$ cat src/rtl/cpu_pkg.sv
// Shared CPU pipeline definitions: datapath widths and the stage-boundary
// register layouts used by EX, MEM and WB.
package cpu_pkg;

  localparam int BITS                = 32;
  localparam int REG_INDEX_BIT_WIDTH = 4;
  localparam int ADDR_ALIGN_BITS     = 2;

  typedef struct packed {
    logic                           valid;
    logic                           isLoad;
    logic                           isStore;
    logic                           regWrEn;
    logic [REG_INDEX_BIT_WIDTH-1:0] destReg;
    logic [BITS-1:0]                addr;
    logic [BITS-1:0]                storeData;
  } ex_mem_t;

  typedef struct packed {
    logic                           valid;
    logic                           regWrEn;
    logic                           misaligned;
    logic [REG_INDEX_BIT_WIDTH-1:0] destReg;
    logic [BITS-1:0]                data;
  } mem_wb_t;

endpackage

$ cat src/rtl/pipe_reg.sv
// Generic pipeline register: reset and flush clear it to zero, hold keeps it.
// Priority is reset > hold > flush > load.
module pipe_reg #(
  parameter int W = 8
) (
  input  logic         clk,
  input  logic         reset,
  input  logic         hold,
  input  logic         flush,
  input  logic [W-1:0] d,
  output logic [W-1:0] q
);

  logic [W-1:0] q_q;
  logic [W-1:0] q_d;

  always_comb begin
    q_d = q_q;
    if (hold)       q_d = q_q;
    else if (flush) q_d = '0;
    else            q_d = d;
  end

  always_ff @(posedge clk) begin
    if (reset) q_q <= '0;
    else       q_q <= q_d;
  end

  assign q = q_q;

endmodule

$ cat src/rtl/mem_stage.sv
// CPU memory stage: EX/MEM register, shared data-bus drive with single-shot
// stores under stall, forwarding to EX, and the MEM/WB register.
module mem_stage #(
  parameter int BITS                = 32,
  parameter int REG_INDEX_BIT_WIDTH = 4,
  parameter int ADDR_ALIGN_BITS     = 2
) (
  input  logic                           clk,
  input  logic                           reset,
  input  logic                           stall,
  input  logic                           flush,
  input  logic                           ex_valid,
  input  logic                           ex_isLoad,
  input  logic                           ex_isStore,
  input  logic                           ex_regWrEn,
  input  logic [REG_INDEX_BIT_WIDTH-1:0] ex_destReg,
  input  logic [BITS-1:0]                ex_aluResult,
  input  logic [BITS-1:0]                ex_storeData,
  output logic [BITS-1:0]                busAddr,
  output logic                           busWe,
  output logic [BITS-1:0]                busWrData,
  input  logic [BITS-1:0]                busRdData,
  output logic                           fwd_valid,
  output logic [REG_INDEX_BIT_WIDTH-1:0] fwd_reg,
  output logic [BITS-1:0]                fwd_data,
  output logic                           wb_valid,
  output logic                           wb_regWrEn,
  output logic [REG_INDEX_BIT_WIDTH-1:0] wb_destReg,
  output logic [BITS-1:0]                wb_data,
  output logic                           wb_misaligned
);

  import cpu_pkg::*;

  ex_mem_t ex_d;
  ex_mem_t m_q;
  mem_wb_t wb_d;
  mem_wb_t wb_q;
  logic    storeDone_q;
  logic    storeDone_d;
  logic    aligned;
  logic    misaligned;

  always_comb begin
    ex_d           = '0;
    ex_d.valid     = ex_valid;
    ex_d.isLoad    = ex_isLoad;
    ex_d.isStore   = ex_isStore;
    ex_d.regWrEn   = ex_regWrEn;
    ex_d.destReg   = ex_destReg;
    ex_d.addr      = ex_aluResult;
    ex_d.storeData = ex_storeData;
  end

  pipe_reg #(.W($bits(ex_mem_t))) u_ex_mem (
    .clk   (clk),
    .reset (reset),
    .hold  (stall),
    .flush (flush),
    .d     (ex_d),
    .q     (m_q)
  );

  assign aligned    = (m_q.addr[ADDR_ALIGN_BITS-1:0] == '0);
  assign misaligned = m_q.valid & (m_q.isLoad | m_q.isStore) & ~aligned;

  assign busAddr   = m_q.valid ? m_q.addr : '0;
  assign busWe     = m_q.valid & m_q.isStore & aligned & ~storeDone_q;
  assign busWrData = busWe ? m_q.storeData : '0;

  // A store held by stall must reach side-effecting devices only once.
  always_comb begin
    storeDone_d = storeDone_q;
    if (!stall)     storeDone_d = 1'b0;
    else if (busWe) storeDone_d = 1'b1;
  end

  always_ff @(posedge clk) begin
    if (reset) storeDone_q <= 1'b0;
    else       storeDone_q <= storeDone_d;
  end

  assign fwd_valid = m_q.valid & m_q.regWrEn & ~(m_q.isLoad & ~aligned);
  assign fwd_reg   = m_q.destReg;
  assign fwd_data  = m_q.isLoad ? busRdData : m_q.addr;

  always_comb begin
    wb_d            = '0;
    wb_d.valid      = m_q.valid;
    wb_d.destReg    = m_q.destReg;
    wb_d.misaligned = misaligned;
    wb_d.regWrEn    = m_q.valid & m_q.regWrEn & ~misaligned;
    if (m_q.isLoad & misaligned) wb_d.data = '0;
    else if (m_q.isLoad)         wb_d.data = busRdData;
    else                         wb_d.data = m_q.addr;
  end

  // Stall drains a bubble into WB while EX/MEM holds its instruction.
  pipe_reg #(.W($bits(mem_wb_t))) u_mem_wb (
    .clk   (clk),
    .reset (reset),
    .hold  (1'b0),
    .flush (stall),
    .d     (wb_d),
    .q     (wb_q)
  );

  assign wb_valid      = wb_q.valid;
  assign wb_regWrEn    = wb_q.regWrEn;
  assign wb_destReg    = wb_q.destReg;
  assign wb_data       = wb_q.data;
  assign wb_misaligned = wb_q.misaligned;

endmodule

$ cat config.mk
export PLATFORM = ihp-sg13g2
export DESIGN_NAME = mem_stage
export DESIGN_NICKNAME = d
export VERILOG_FILES = /design/src/rtl/cpu_pkg.sv /design/src/rtl/pipe_reg.sv /design/src/rtl/mem_stage.sv
export SDC_FILE = /design/constraint.sdc
export NUM_CORES = 1
export LEC_CHECK = 0
export BUFFER_PORTS_ARGS = -buffer_cell sg13g2_buf_2
export CAP_MARGIN = 20
export CORE_UTILIZATION = 48
export DETAILED_ROUTE_END_ITERATION = 10
export GPL_ROUTABILITY_DRIVEN = 0
export GPL_TIMING_DRIVEN = 0
export PLACE_DENSITY = 0.82
export SKIP_LAST_GASP = 1
export SLEW_MARGIN = 20
export SYNTH_ARGS = -nofsm -noshare
export SYNTH_HDL_FRONTEND = slang
export SYNTH_SLANG_ARGS = --single-unit
$ cat constraint.sdc
create_clock -name clk -period 0.9 [get_ports clk]
set_input_delay 0.09 -clock clk [delete_from_list [all_inputs] [get_ports clk]]
set_output_delay 0.09 -clock clk [all_outputs]
set_load 0.005 [all_outputs]
==> results of run 1 <==
==> per-layer routing <==
layer	up-vias	GRT usage, %	routed length, um	share of wire (%)
Metal5	-	0	0	0
Metal4	0	0.732	1290	4.7
Metal3	186	17.1	10600	38
Metal2	2348	33.7	15600	57
Metal1	2485	-	-	-
==> cell type report <==
cell class,instances,area [sq um],share of cell area (%)
tie,112,813,5.50
clock buffer,17,392,2.65
inverter,74,403,2.73
timing repair buffer,406,4650,31.5
buffer,34,579,3.92
sequential,112,5490,37.2
multi-input combinational,219,2440,16.5
==> worst max-delay path: cells and delay by family, from the launching register on <==
| family | cells | cell delay (ps) |
|---|---|---|
| flip-flops | 1 | 190 |
| buffers and inverters | 5 | 410 |
| AND/OR/NAND/NOR | 3 | 260 |
==> timing repair <==
action	CTS	global route
hold buffers	74	0
setup buffers	36	21
pin swaps	7	4
hold endpoints to repair	73	0
setup endpoints to repair	137	185
gates resized for setup	83	18
==> cells in the final DEF (no fill, tap or decap), drive strengths merged, types with 4 or more instances in the layout <==
master,netlist,routed
a22oi,72,72
and2,70,70
buf,35,383
dfrbpq,112,112
dlygate4sd3,0,74
inv,74,74
mux2,32,32
nor2b,33,33
o21ai,4,4
tiehi,1,112
==> final timing paths <==
path | cells past startpoint | end | from | slack (ps)
max | 8 | busWrData[16] | u_ex_mem.q[71] | -400
min | 3 | u_mem_wb.q[2] | busRdData[2] | 30
max reg2reg | 14 | storeDone_q | u_ex_mem.q[71] | -360
min reg2reg | 1 | u_mem_wb.q[32] | u_ex_mem.q[64] | 290
==> sequential cells by signal, indices dropped and copies added (netlist names) <==
register     cells
u_ex_mem.q      72
u_mem_wb.q      39
storeDone_q      1
==> cells by family after synthesis <==
group	after synthesis
and+or+nand+nor	111
other	1
DFF	112
buffers and inverters	109
AOI/OAI and AO/OA	76
muxes	32
==> through the flow <==
step                      worst slack (ps)  TNS (ps)  instances
after detailed placement              -494    -51690        829
after global routing                  -481    -41320        974
final                                 -401    -33040        974
after floorplan                       33.7         0        552
after global placement                -182    -11310        800
after CTS                             -401    -30840        955
==> report_power, final <==
part           total (uW)  internal, uW  switching, uW
clock network        2500          1340           1160
registers            6970          6910           59.8
logic                1080           654            426
total               10600          8910           1650
==> impl_metrics.xml, run 1 <==
<?xml version="1.0" encoding="UTF-8"?>
<metrics>
  <group name="cells_and_area">
    <metric name="n_fill_cell" unit="">592</metric>
    <metric name="final_core_utilization" unit="%">83.4</metric>
    <metric name="final_layout_size_suffix_gt1_share" unit="%">32.5</metric>
    <metric name="post-route-cell-area" unit="sq um">14800</metric>
    <metric name="finalNetCount" unit="">1084</metric>
    <metric name="area_delta_synth_final" unit="%">70.8</metric>
    <metric name="antenna_cells" unit="">0</metric>
  </group>
  <group name="floorplan">
    <metric name="number_of_well_taps" unit="">0</metric>
    <metric name="floorplan.initialDensity" unit="%">48.8</metric>
    <metric name="core.rowCount" unit="">35</metric>
    <metric name="die_w" unit="um">169</metric>
    <metric name="core_area" unit="sq um">17700</metric>
    <metric name="die_outline_height" unit="um">169</metric>
    <metric name="die_area" unit="sq um">28600</metric>
    <metric name="io_pins" unit="">249</metric>
  </group>
  <group name="routing">
    <metric name="routed_wl" unit="mm">27.5</metric>
    <metric name="drt_pre_antenna_iters" unit="">4</metric>
    <metric name="initialDrtViolationCount" unit="">263</metric>
    <metric name="dr_total_vias" unit="">5019</metric>
    <metric name="antenna_violating_nets_post_route" unit="">0</metric>
    <metric name="post-route-drc-count" unit="">0</metric>
    <metric name="drt-wirelength-per-cell" unit="um">28.2</metric>
    <metric name="routed_via_density" unit="">5.15</metric>
  </group>
  <group name="sta">
    <metric name="smallest_setup_slack_after_layout" unit="ps">-401</metric>
    <metric name="hold_viol_final" unit="">0</metric>
    <metric name="tightest_slew" unit="ps">267</metric>
    <metric name="max-slew-margin-rel" unit="%">89.4</metric>
    <metric name="timing.clock.skew" unit="ps">6.68</metric>
    <metric name="holdWs" unit="ps">25.2</metric>
    <metric name="maxClockFrequency" unit="MHz">769</metric>
    <metric name="slew_viol_final" unit="">0</metric>
    <metric name="grt_setup_unrepaired" unit="">true</metric>
    <metric name="timing.final.crit_period" unit="ps">1300</metric>
    <metric name="post-route-period-util" unit="%">145</metric>
    <metric name="finalSetupViolations" unit="">131</metric>
    <metric name="drv_fanout" unit="">1</metric>
  </group>
  <group name="yosys">
    <metric name="synth.largest_area_cell" unit="">sg13g2_dfrbpq_1</metric>
    <metric name="yosys_warnings" unit="">1</metric>
    <metric name="post_synth.cell_area_avg" unit="sq um">19.6</metric>
    <metric name="synth.area.mux_share" unit="%">6.74</metric>
    <metric name="combinational_family_with_the_most_area_after_synthesis" unit="">simple AND/OR/NAND/NOR gates</metric>
    <metric name="synthSimpleGateAreaFrac" unit="%">11.8</metric>
    <metric name="synth.most_common_cell" unit="">sg13g2_dfrbpq_1</metric>
    <metric name="synth.distinct_cells" unit="">20</metric>
    <metric name="yosys_most_used_dff" unit="">sg13g2_dfrbpq_1</metric>
    <metric name="synth_xor_area_share" unit="%">0</metric>
    <metric name="synth.cell_area" unit="sq um">8650</metric>
    <metric name="synth-seq-cells" unit="">112</metric>
    <metric name="post_synth_main_area_contributors" unit="">sg13g2_dfrbpq_1, sg13g2_a22oi_1, sg13g2_and2_1, sg13g2_mux2_1, sg13g2_inv_1</metric>
    <metric name="synth-seq-area-share" unit="%">63.5</metric>
    <metric name="fraction_of_synthesized_cell_area_taken_by_the_top_area_cell_type" unit="%">63.5</metric>
    <metric name="ys_top_cells_by_count" unit="">sg13g2_dfrbpq_1, sg13g2_inv_1, sg13g2_a22oi_1</metric>
    <metric name="synth_compound_gate_area_share" unit="%">9.45</metric>
    <metric name="synthesized_instance_count" unit="">441</metric>
  </group>
  <group name="grt">
    <metric name="grt_max_degree" unit="">17</metric>
    <metric name="antenna_found_initial" unit="">0</metric>
    <metric name="grt_pass1_wl" unit="mm">38.8</metric>
    <metric name="global_route.usage.total" unit="%">12.4</metric>
    <metric name="grt_overflow_total" unit="">0</metric>
    <metric name="via_count_of_the_first_global_routing_pass" unit="">4979</metric>
  </group>
  <group name="clock_network">
    <metric name="numClockSinks" unit="">112</metric>
    <metric name="insertion_delay" unit="ps">340</metric>
    <metric name="clock_tree.buffer_depth" unit="">2</metric>
    <metric name="cts_buffers" unit="">17</metric>
    <metric name="cts_tree" unit="">done</metric>
    <metric name="clkSlewWorstSetupHoldPaths" unit="ps">40</metric>
    <metric name="cts-root-buf" unit="">sg13g2_buf_4</metric>
    <metric name="cts_max_level" unit="">4</metric>
  </group>
  <group name="outcome">
    <metric name="outcome" unit="">finished with violations</metric>
    <metric name="violated_checks" unit="">max-fanout violations, negative setup slack</metric>
  </group>
  <group name="setup_path">
    <metric name="critical_path.max_fanout" unit="">8</metric>
    <metric name="criticalPathCategory" unit="">flop to primary output</metric>
    <metric name="crit_path_start_kind" unit="">flop</metric>
    <metric name="critical_path.slowest_cell" unit="">sg13g2_dfrbpq_2</metric>
    <metric name="worst-endpoint-required" unit="ps">810</metric>
    <metric name="worstSetupEndpointType" unit="">primary output</metric>
    <metric name="cp_cell_sequence" unit="">buf_8, nand2_2, nor3_2, buf_8, buf_16, buf_16, and2_1, buf_2</metric>
    <metric name="slowest_delay" unit="ps">190</metric>
    <metric name="arrival" unit="ps">1210</metric>
  </group>
  <group name="placement">
    <metric name="dpl-instance-area" unit="sq um">11900</metric>
    <metric name="dp.final_hpwl" unit="mm">18.7</metric>
    <metric name="portBuffers" unit="">248</metric>
  </group>
  <group name="hold_path">
    <metric name="min-delay-path-class" unit="">input pin to flop</metric>
  </group>
  <group name="power_and_ir_drop">
    <metric name="power.density" unit="nW/um^2">715</metric>
    <metric name="vdd.ir_drop.worst" unit="mV">13.7</metric>
    <metric name="leakagePower" unit="uW">0.344</metric>
    <metric name="post-layout-total-power" unit="uW">10600</metric>
  </group>
  <group name="run">
    <metric name="maxCapViolations" unit="">0</metric>
  </group>
</metrics>
Note: power is estimated with default switching activity, not from simulation.
==> run 2: changes to the inputs <==
--- a/config.mk
+++ b/config.mk
@@ -11,6 +11,7 @@
 export DETAILED_ROUTE_END_ITERATION = 10
 export GPL_ROUTABILITY_DRIVEN = 0
 export GPL_TIMING_DRIVEN = 0
+export MAX_ROUTING_LAYER = Metal4
 export PLACE_DENSITY = 0.82
 export SKIP_LAST_GASP = 1
 export SLEW_MARGIN = 20
==> run 2 against run 1 <==
  * The flow still finishes with violations (max-fanout violations, negative setup slack)
  * Fmax is 0.16% higher
  * Final cell count is 1.1% higher
  * Non-clock buffer count is 11 higher
  * Clock power hardly changed
  * Die area stayed put
  * Cell area is 1.2% higher
  * Register-to-register slack hardly changed
  * Largest power group unchanged
==> impl_metrics.xml, run 2 (synthesis gave the netlist of run 1 again) <==
<?xml version="1.0" encoding="UTF-8"?>
<metrics>
  <group name="hold_path">
    <metric name="hold_path_depth" unit="">3</metric>
    <metric name="hold_path_startpoint" unit="">busRdData[17]</metric>
    <metric name="timing.hold.worst_endpoint" unit="">u_mem_wb.q[17]</metric>
    <metric name="min-delay-path-class" unit="">input pin to flop</metric>
  </group>
  <group name="routing">
    <metric name="drt_pre_antenna_iters" unit="">4</metric>
    <metric name="post-route-drc-count" unit="">0</metric>
    <metric name="drt-wirelength-per-cell" unit="um">29.3</metric>
    <metric name="initialDrtViolationCount" unit="">278</metric>
    <metric name="routed_wl" unit="mm">28.9</metric>
    <metric name="dr_total_vias" unit="">5159</metric>
    <metric name="antenna_violating_nets_post_route" unit="">0</metric>
    <metric name="routed_via_density" unit="">5.24</metric>
  </group>
  <group name="sta">
    <metric name="finalSetupViolations" unit="">130</metric>
    <metric name="max-slew-margin-rel" unit="%">89.1</metric>
    <metric name="timing.clock.skew" unit="ps">13.2</metric>
    <metric name="holdWs" unit="ps">40.6</metric>
    <metric name="timing.final.crit_period" unit="ps">1300</metric>
    <metric name="maxClockFrequency" unit="MHz">770</metric>
    <metric name="grt_setup_unrepaired" unit="">true</metric>
    <metric name="tightest_slew" unit="ps">272</metric>
    <metric name="drv_fanout" unit="">1</metric>
    <metric name="hold_viol_final" unit="">0</metric>
    <metric name="slew_viol_final" unit="">0</metric>
    <metric name="post-route-period-util" unit="%">144</metric>
    <metric name="smallest_setup_slack_after_layout" unit="ps">-399</metric>
  </group>
  <group name="grt">
    <metric name="global_route.peak_usage_layer" unit="">Metal2</metric>
    <metric name="via_count_of_the_first_global_routing_pass" unit="">5043</metric>
    <metric name="antenna_found_initial" unit="">0</metric>
    <metric name="grt_max_degree" unit="">17</metric>
    <metric name="global_route.usage.metal2" unit="%">33.7</metric>
    <metric name="grt_overflow_total" unit="">0</metric>
    <metric name="grt_pass1_wl" unit="mm">38.9</metric>
    <metric name="groute.layer.metal4.usage" unit="%">0.716</metric>
    <metric name="global_route.usage.total" unit="%">17.2</metric>
    <metric name="grtUsagemetal3" unit="%">17.1</metric>
  </group>
  <group name="setup_path">
    <metric name="crit_path_start_kind" unit="">flop</metric>
    <metric name="critical_path.max_fanout" unit="">8</metric>
    <metric name="critical_path.reg2reg.startpoint" unit="">u_ex_mem.q[71]</metric>
    <metric name="criticalPathCategory" unit="">flop to primary output</metric>
    <metric name="worst-endpoint-required" unit="ps">810</metric>
    <metric name="arrival" unit="ps">1210</metric>
    <metric name="critical_path.reg2reg.endpoint" unit="">storeDone_q</metric>
    <metric name="worstSetupEndpointType" unit="">primary output</metric>
    <metric name="rrSetupSlack" unit="ps">-370</metric>
    <metric name="reg2reg_depth" unit="">14</metric>
  </group>
  <group name="placement">
    <metric name="post-place-ws" unit="ps">-494</metric>
    <metric name="dp.final_hpwl" unit="mm">18.7</metric>
    <metric name="portBuffers" unit="">248</metric>
  </group>
  <group name="clock_network">
    <metric name="cts_tree" unit="">done</metric>
    <metric name="clock_tree.buffer_depth" unit="">2</metric>
    <metric name="insertion_delay" unit="ps">350</metric>
    <metric name="numClockSinks" unit="">112</metric>
    <metric name="cts-root-buf" unit="">sg13g2_buf_4</metric>
    <metric name="cts_max_level" unit="">4</metric>
    <metric name="cts_buffers" unit="">17</metric>
    <metric name="clkSlewWorstSetupHoldPaths" unit="ps">40</metric>
  </group>
  <group name="power_and_ir_drop">
    <metric name="p_int" unit="uW">8930</metric>
    <metric name="leakagePower" unit="uW">0.342</metric>
    <metric name="power.switching" unit="uW">1690</metric>
    <metric name="sw_frac_of_total" unit="%">15.9</metric>
    <metric name="vdd.ir_drop.worst" unit="mV">11.0</metric>
    <metric name="power.density" unit="nW/um^2">711</metric>
    <metric name="clockPowerShare" unit="%">23.8</metric>
    <metric name="combPwrFrac" unit="%">10.6</metric>
    <metric name="pwr-share-seq" unit="%">65.6</metric>
  </group>
  <group name="cells_and_area">
    <metric name="largest_register_ff_count" unit="">72</metric>
    <metric name="final_layout_size_suffix_gt1_share" unit="%">33.0</metric>
    <metric name="layout.cells.most_common" unit="">sg13g2_buf_2</metric>
    <metric name="finalNetCount" unit="">1095</metric>
    <metric name="mostFrequentLayoutCells" unit="">sg13g2_buf_2, sg13g2_tiehi, sg13g2_dfrbpq_1</metric>
    <metric name="n_fill_cell" unit="">552</metric>
    <metric name="area_delta_synth_final" unit="%">72.8</metric>
    <metric name="antenna_cells" unit="">0</metric>
  </group>
  <group name="floorplan">
    <metric name="die_outline_height" unit="um">169</metric>
    <metric name="number_of_well_taps" unit="">0</metric>
    <metric name="io_pins" unit="">249</metric>
    <metric name="core.rowCount" unit="">35</metric>
    <metric name="die_area" unit="sq um">28600</metric>
    <metric name="floorplan.initialDensity" unit="%">48.8</metric>
    <metric name="core_area" unit="sq um">17700</metric>
    <metric name="die_w" unit="um">169</metric>
  </group>
  <group name="outcome">
    <metric name="violated_checks" unit="">max-fanout violations, negative setup slack</metric>
    <metric name="outcome" unit="">finished with violations</metric>
  </group>
  <group name="run">
    <metric name="maxCapViolations" unit="">0</metric>
  </group>
</metrics>
==> run 2: how the worst max path moves through the flow <==
| stage | startpoint | end | cells past startpoint |
|---|---|---|---|
| after CTS | u_ex_mem.q[32] | busWrData[24] | 7 |
| after global placement | u_ex_mem.q[32] | busWrData[5] | 5 |
| after floorplan | u_ex_mem.q[32] | busWrData[22] | 4 |
| after detailed placement | u_ex_mem.q[71] | busWrData[11] | 8 |
| after global routing | u_ex_mem.q[71] | busWrData[16] | 8 |
| final | u_ex_mem.q[33] | busWrData[16] | 7 |
==> run 2: metal layers <==
layer,up-vias,wire (um)
Metal5,-,0
Metal4,0,1660
Metal3,231,10900
Metal2,2418,16300
Metal1,2510,-
==> run 2: cell type report <==
cell class / count / area, sq um / share of cell area [%]
plain buffers: 34 / 579 / 3.87
clock buffers: 17 / 392 / 2.62
inverters: 74 / 403 / 2.70
multi-input cells: 219 / 2470 / 16.5
flip-flops and latches: 112 / 5490 / 36.7
tie cells: 112 / 813 / 5.44
repair buffers: 417 / 4790 / 32.1
==> run 2: worst max-delay path, stage by stage, from the launching register on <==
cell	delay, ps
sg13g2_dfrbpq_2	190
sg13g2_or2_1	130
sg13g2_nor3_2	120
sg13g2_buf_8	120
sg13g2_buf_16	70
sg13g2_buf_16	60
sg13g2_and2_1	90
sg13g2_buf_2	90
==> run 2: timing repair <==
action,CTS,global route
hold buffers,74,7
gates resized for setup,83,26
endpoints found under the hold margin,73,7
setup buffers,36,25
pin swaps,7,3
setup endpoints to repair,137,182
==> run 2: power groups by stage <==
stage	Clock, uW	Combinational (uW)	Sequential, uW
4_1_cts	2550	969	6970
2_1_floorplan	0	300	7020
3_5_place_dp	0	652	7040
3_3_place_gp	0	604	7040
5_1_grt	2720	1200	6980
6_report	2530	1120	6970
==> run 2: through the flow <==
step | instances | total power [uW] | util [%] | TNS (ps) | cell area (sq um)
floorplan | 552 | 7320 | - | 0 | 9450
finish | 985 | 10600 | 84.4 | -33310 | 14900
detailed placement | 829 | 7690 | 67.3 | -51690 | 11900
CTS | 955 | 10500 | 81.3 | -30840 | 14400
global placement | 800 | 7640 | 66.1 | -11310 | 11700
global route | 985 | 10900 | 84.4 | -42600 | 14900
==> run 3: changes to the inputs <==
--- a/config.mk
+++ b/config.mk
@@ -7,12 +7,14 @@
 export LEC_CHECK = 0
 export BUFFER_PORTS_ARGS = -buffer_cell sg13g2_buf_2
 export CAP_MARGIN = 20
+export CORE_ASPECT_RATIO = 1.5
 export CORE_UTILIZATION = 48
 export DETAILED_ROUTE_END_ITERATION = 10
 export GPL_ROUTABILITY_DRIVEN = 0
 export GPL_TIMING_DRIVEN = 0
 export MAX_ROUTING_LAYER = Metal4
 export PLACE_DENSITY = 0.82
+export RECOVER_POWER = 100
 export SKIP_LAST_GASP = 1
 export SLEW_MARGIN = 20
 export SYNTH_ARGS = -nofsm -noshare
==> run 3 against run 2 <==
  * The flow still finishes with violations (max-fanout violations, negative setup slack)
  * Global-route usage rose by 1.5 points
  * Flip-flop and latch count did not move
  * Sequential share of layout area is 1.4 points lower
  * Worst setup slack worse by 9.1 ps
  * Combinational power is 4% higher
  * Cell area is 4.1% higher
  * First-iteration DRC count is 58% higher
  * Core utilization is 3.5 points higher
  * Register-to-register slack improved by 140 ps
  * Critical path type unchanged
==> impl_metrics.xml, run 3 (synthesis gave the netlist of run 1 again) <==
<?xml version="1.0" encoding="UTF-8"?>
<metrics>
  <group name="hold_path">
    <metric name="timing.hold.worst_endpoint" unit="">u_mem_wb.q[2]</metric>
    <metric name="hold_path_depth" unit="">3</metric>
    <metric name="hold_path_startpoint" unit="">busRdData[2]</metric>
    <metric name="min-delay-path-class" unit="">input pin to flop</metric>
  </group>
  <group name="setup_path">
    <metric name="worst-endpoint-required" unit="ps">810</metric>
    <metric name="crit_path_start_kind" unit="">flop</metric>
    <metric name="critical_path.max_fanout" unit="">5</metric>
    <metric name="criticalPathCategory" unit="">flop to primary output</metric>
    <metric name="arrival" unit="ps">1220</metric>
    <metric name="worstSetupEndpointType" unit="">primary output</metric>
    <metric name="critical_path.reg2reg.startpoint" unit="">u_ex_mem.q[33]</metric>
    <metric name="critical_path.reg2reg.endpoint" unit="">u_mem_wb.q[10]</metric>
    <metric name="rrSetupSlack" unit="ps">-230</metric>
    <metric name="reg2reg_depth" unit="">9</metric>
  </group>
  <group name="clock_network">
    <metric name="clkSlewWorstSetupHoldPaths" unit="ps">30</metric>
    <metric name="insertion_delay" unit="ps">300</metric>
    <metric name="cts_tree" unit="">done</metric>
    <metric name="clock_tree.buffer_depth" unit="">2</metric>
    <metric name="cts_buffers" unit="">17</metric>
    <metric name="numClockSinks" unit="">112</metric>
    <metric name="cts_max_level" unit="">4</metric>
    <metric name="cts-root-buf" unit="">sg13g2_buf_8</metric>
  </group>
  <group name="cells_and_area">
    <metric name="final_layout_size_suffix_gt1_share" unit="%">36.1</metric>
    <metric name="mostFrequentLayoutCells" unit="">sg13g2_buf_2, sg13g2_tiehi, sg13g2_dfrbpq_1</metric>
    <metric name="largest_register_ff_count" unit="">72</metric>
    <metric name="post-route-cell-area" unit="sq um">15600</metric>
    <metric name="antenna_cells" unit="">0</metric>
    <metric name="final_core_utilization" unit="%">87.8</metric>
    <metric name="finalNetCount" unit="">1089</metric>
    <metric name="layout.cells.most_common" unit="">sg13g2_buf_2</metric>
    <metric name="area_delta_synth_final" unit="%">79.9</metric>
  </group>
  <group name="placement">
    <metric name="post-place-ws" unit="ps">-572</metric>
    <metric name="dp.final_hpwl" unit="mm">19.3</metric>
    <metric name="portBuffers" unit="">248</metric>
    <metric name="dpl-instance-area" unit="sq um">11900</metric>
  </group>
  <group name="sta">
    <metric name="post-route-period-util" unit="%">145</metric>
    <metric name="smallest_setup_slack_after_layout" unit="ps">-408</metric>
    <metric name="maxClockFrequency" unit="MHz">765</metric>
    <metric name="timing.clock.skew" unit="ps">6.20</metric>
    <metric name="hold_viol_final" unit="">0</metric>
    <metric name="tightest_slew" unit="ps">263</metric>
    <metric name="finalSetupViolations" unit="">130</metric>
    <metric name="timing.final.crit_period" unit="ps">1310</metric>
    <metric name="slew_viol_final" unit="">0</metric>
    <metric name="max-slew-margin-rel" unit="%">89.5</metric>
    <metric name="grt_setup_unrepaired" unit="">true</metric>
    <metric name="finalSetupTns" unit="ps">-30520</metric>
    <metric name="drv_fanout" unit="">1</metric>
  </group>
  <group name="routing">
    <metric name="antenna_violating_nets_post_route" unit="">0</metric>
    <metric name="dr_total_vias" unit="">5477</metric>
    <metric name="routed_wl" unit="mm">30.4</metric>
    <metric name="drt_pre_antenna_iters" unit="">5</metric>
    <metric name="routed_via_density" unit="">5.59</metric>
    <metric name="initialDrtViolationCount" unit="">438</metric>
    <metric name="post-route-drc-count" unit="">0</metric>
    <metric name="drt-wirelength-per-cell" unit="um">31.0</metric>
  </group>
  <group name="floorplan">
    <metric name="die_w" unit="um">145</metric>
    <metric name="core_area" unit="sq um">17700</metric>
    <metric name="core.rowCount" unit="">43</metric>
    <metric name="die_outline_height" unit="um">199</metric>
    <metric name="number_of_well_taps" unit="">0</metric>
    <metric name="die_area" unit="sq um">28800</metric>
    <metric name="floorplan.initialDensity" unit="%">48.8</metric>
    <metric name="io_pins" unit="">249</metric>
  </group>
  <group name="power_and_ir_drop">
    <metric name="vdd.ir_drop.worst" unit="mV">9.10</metric>
    <metric name="clockPowerShare" unit="%">33.1</metric>
    <metric name="combPwrFrac" unit="%">9.6</metric>
    <metric name="power.switching" unit="uW">1900</metric>
    <metric name="pwr-share-seq" unit="%">57.3</metric>
    <metric name="post-layout-total-power" unit="uW">12200</metric>
    <metric name="power.density" unit="nW/um^2">784</metric>
    <metric name="p_int" unit="uW">10300</metric>
    <metric name="leakagePower" unit="uW">0.324</metric>
    <metric name="sw_frac_of_total" unit="%">15.6</metric>
  </group>
  <group name="grt">
    <metric name="grt_pass1_wl" unit="mm">41.8</metric>
    <metric name="via_count_of_the_first_global_routing_pass" unit="">5104</metric>
    <metric name="grt_overflow_total" unit="">0</metric>
    <metric name="global_route.usage.total" unit="%">18.6</metric>
    <metric name="antenna_found_initial" unit="">0</metric>
    <metric name="grt_max_degree" unit="">17</metric>
  </group>
  <group name="outcome">
    <metric name="outcome" unit="">finished with violations</metric>
    <metric name="violated_checks" unit="">max-fanout violations, negative setup slack</metric>
  </group>
  <group name="run">
    <metric name="maxCapViolations" unit="">0</metric>
  </group>
</metrics>
## run 3: changes by cell type in the layout (fill, tap and decap cells not counted)
cell                  delta
sg13g2_buf_4             -1
sg13g2_nor2b_2           +3
sg13g2_dfrbpq_1          -1
sg13g2_nor2b_1           -3
sg13g2_buf_1            -22
sg13g2_and2_2            +1
sg13g2_buf_16           +22
sg13g2_buf_8             -9
sg13g2_buf_2            +11
sg13g2_dfrbpq_2          +1
sg13g2_dlygate4sd3_1     -7
sg13g2_and2_1            -1
## run 3: stage by stage
stage	hold slack [ps]	instances
6_report	73.5	979
5_1_grt	62.3	979
4_1_cts	49.6	956
3_5_place_dp	262	829
3_3_place_gp	247	800
2_1_floorplan	149	552
## run 3: worst max path at each step
stage	slack, ps	cells after the start	start	to
2_1_floorplan	30	4	u_ex_mem.q[32]	busWrData[22]
3_5_place_dp	-570	8	u_ex_mem.q[71]	busWrData[12]
3_3_place_gp	-210	5	u_ex_mem.q[33]	busWrData[6]
4_1_cts	-370	8	u_ex_mem.q[71]	busWrData[12]
5_1_grt	-500	8	u_ex_mem.q[71]	busWrData[1]
6_report	-410	8	u_ex_mem.q[71]	busWrData[0]
## run 3: timing repair
item,in CTS,in global routing
setup buffers,38,27
pin swaps,7,6
gates resized for setup,91,65
hold endpoints to repair,73,0
setup endpoints to repair,135,188
hold buffers,74,0
## run 3: per-layer routing
metal,vias to the layer above,global-route usage (%),wire length (um)
Metal5,-,-,0
Metal2,2650,41.1,17800
Metal4,0,0.471,2410
Metal3,326,15.4,10100
Metal1,2501,-,-
## run 3: power by group through the flow
stage                     Combinational, uW  Sequential, uW  Clock (uW)
final                                  1170            7000        4040
after global routing                   1240            7000        4230
after floorplan                         300            7020           0
after detailed placement                648            7050           0
after global placement                  605            7040           0
after CTS                               993            6990        4070
## run 3: area by class of cell
cell class,count,area (sq um)
inverters,74,403
clock buffers,17,749
plain buffers,31,530
multi-input cells,219,2490
flip-flops and latches,112,5490
repair buffers,414,5080
tie cells,112,813
fillers,491,2150
## run 3: critical path, cell delays in order (launching register included)
cell             delay, ps
sg13g2_dfrbpq_2        200
sg13g2_buf_8            80
sg13g2_nand2_2          50
sg13g2_nor3_2          130
sg13g2_buf_8           130
sg13g2_buf_1           100
sg13g2_buf_8            80
sg13g2_and2_1           80
sg13g2_buf_2            80
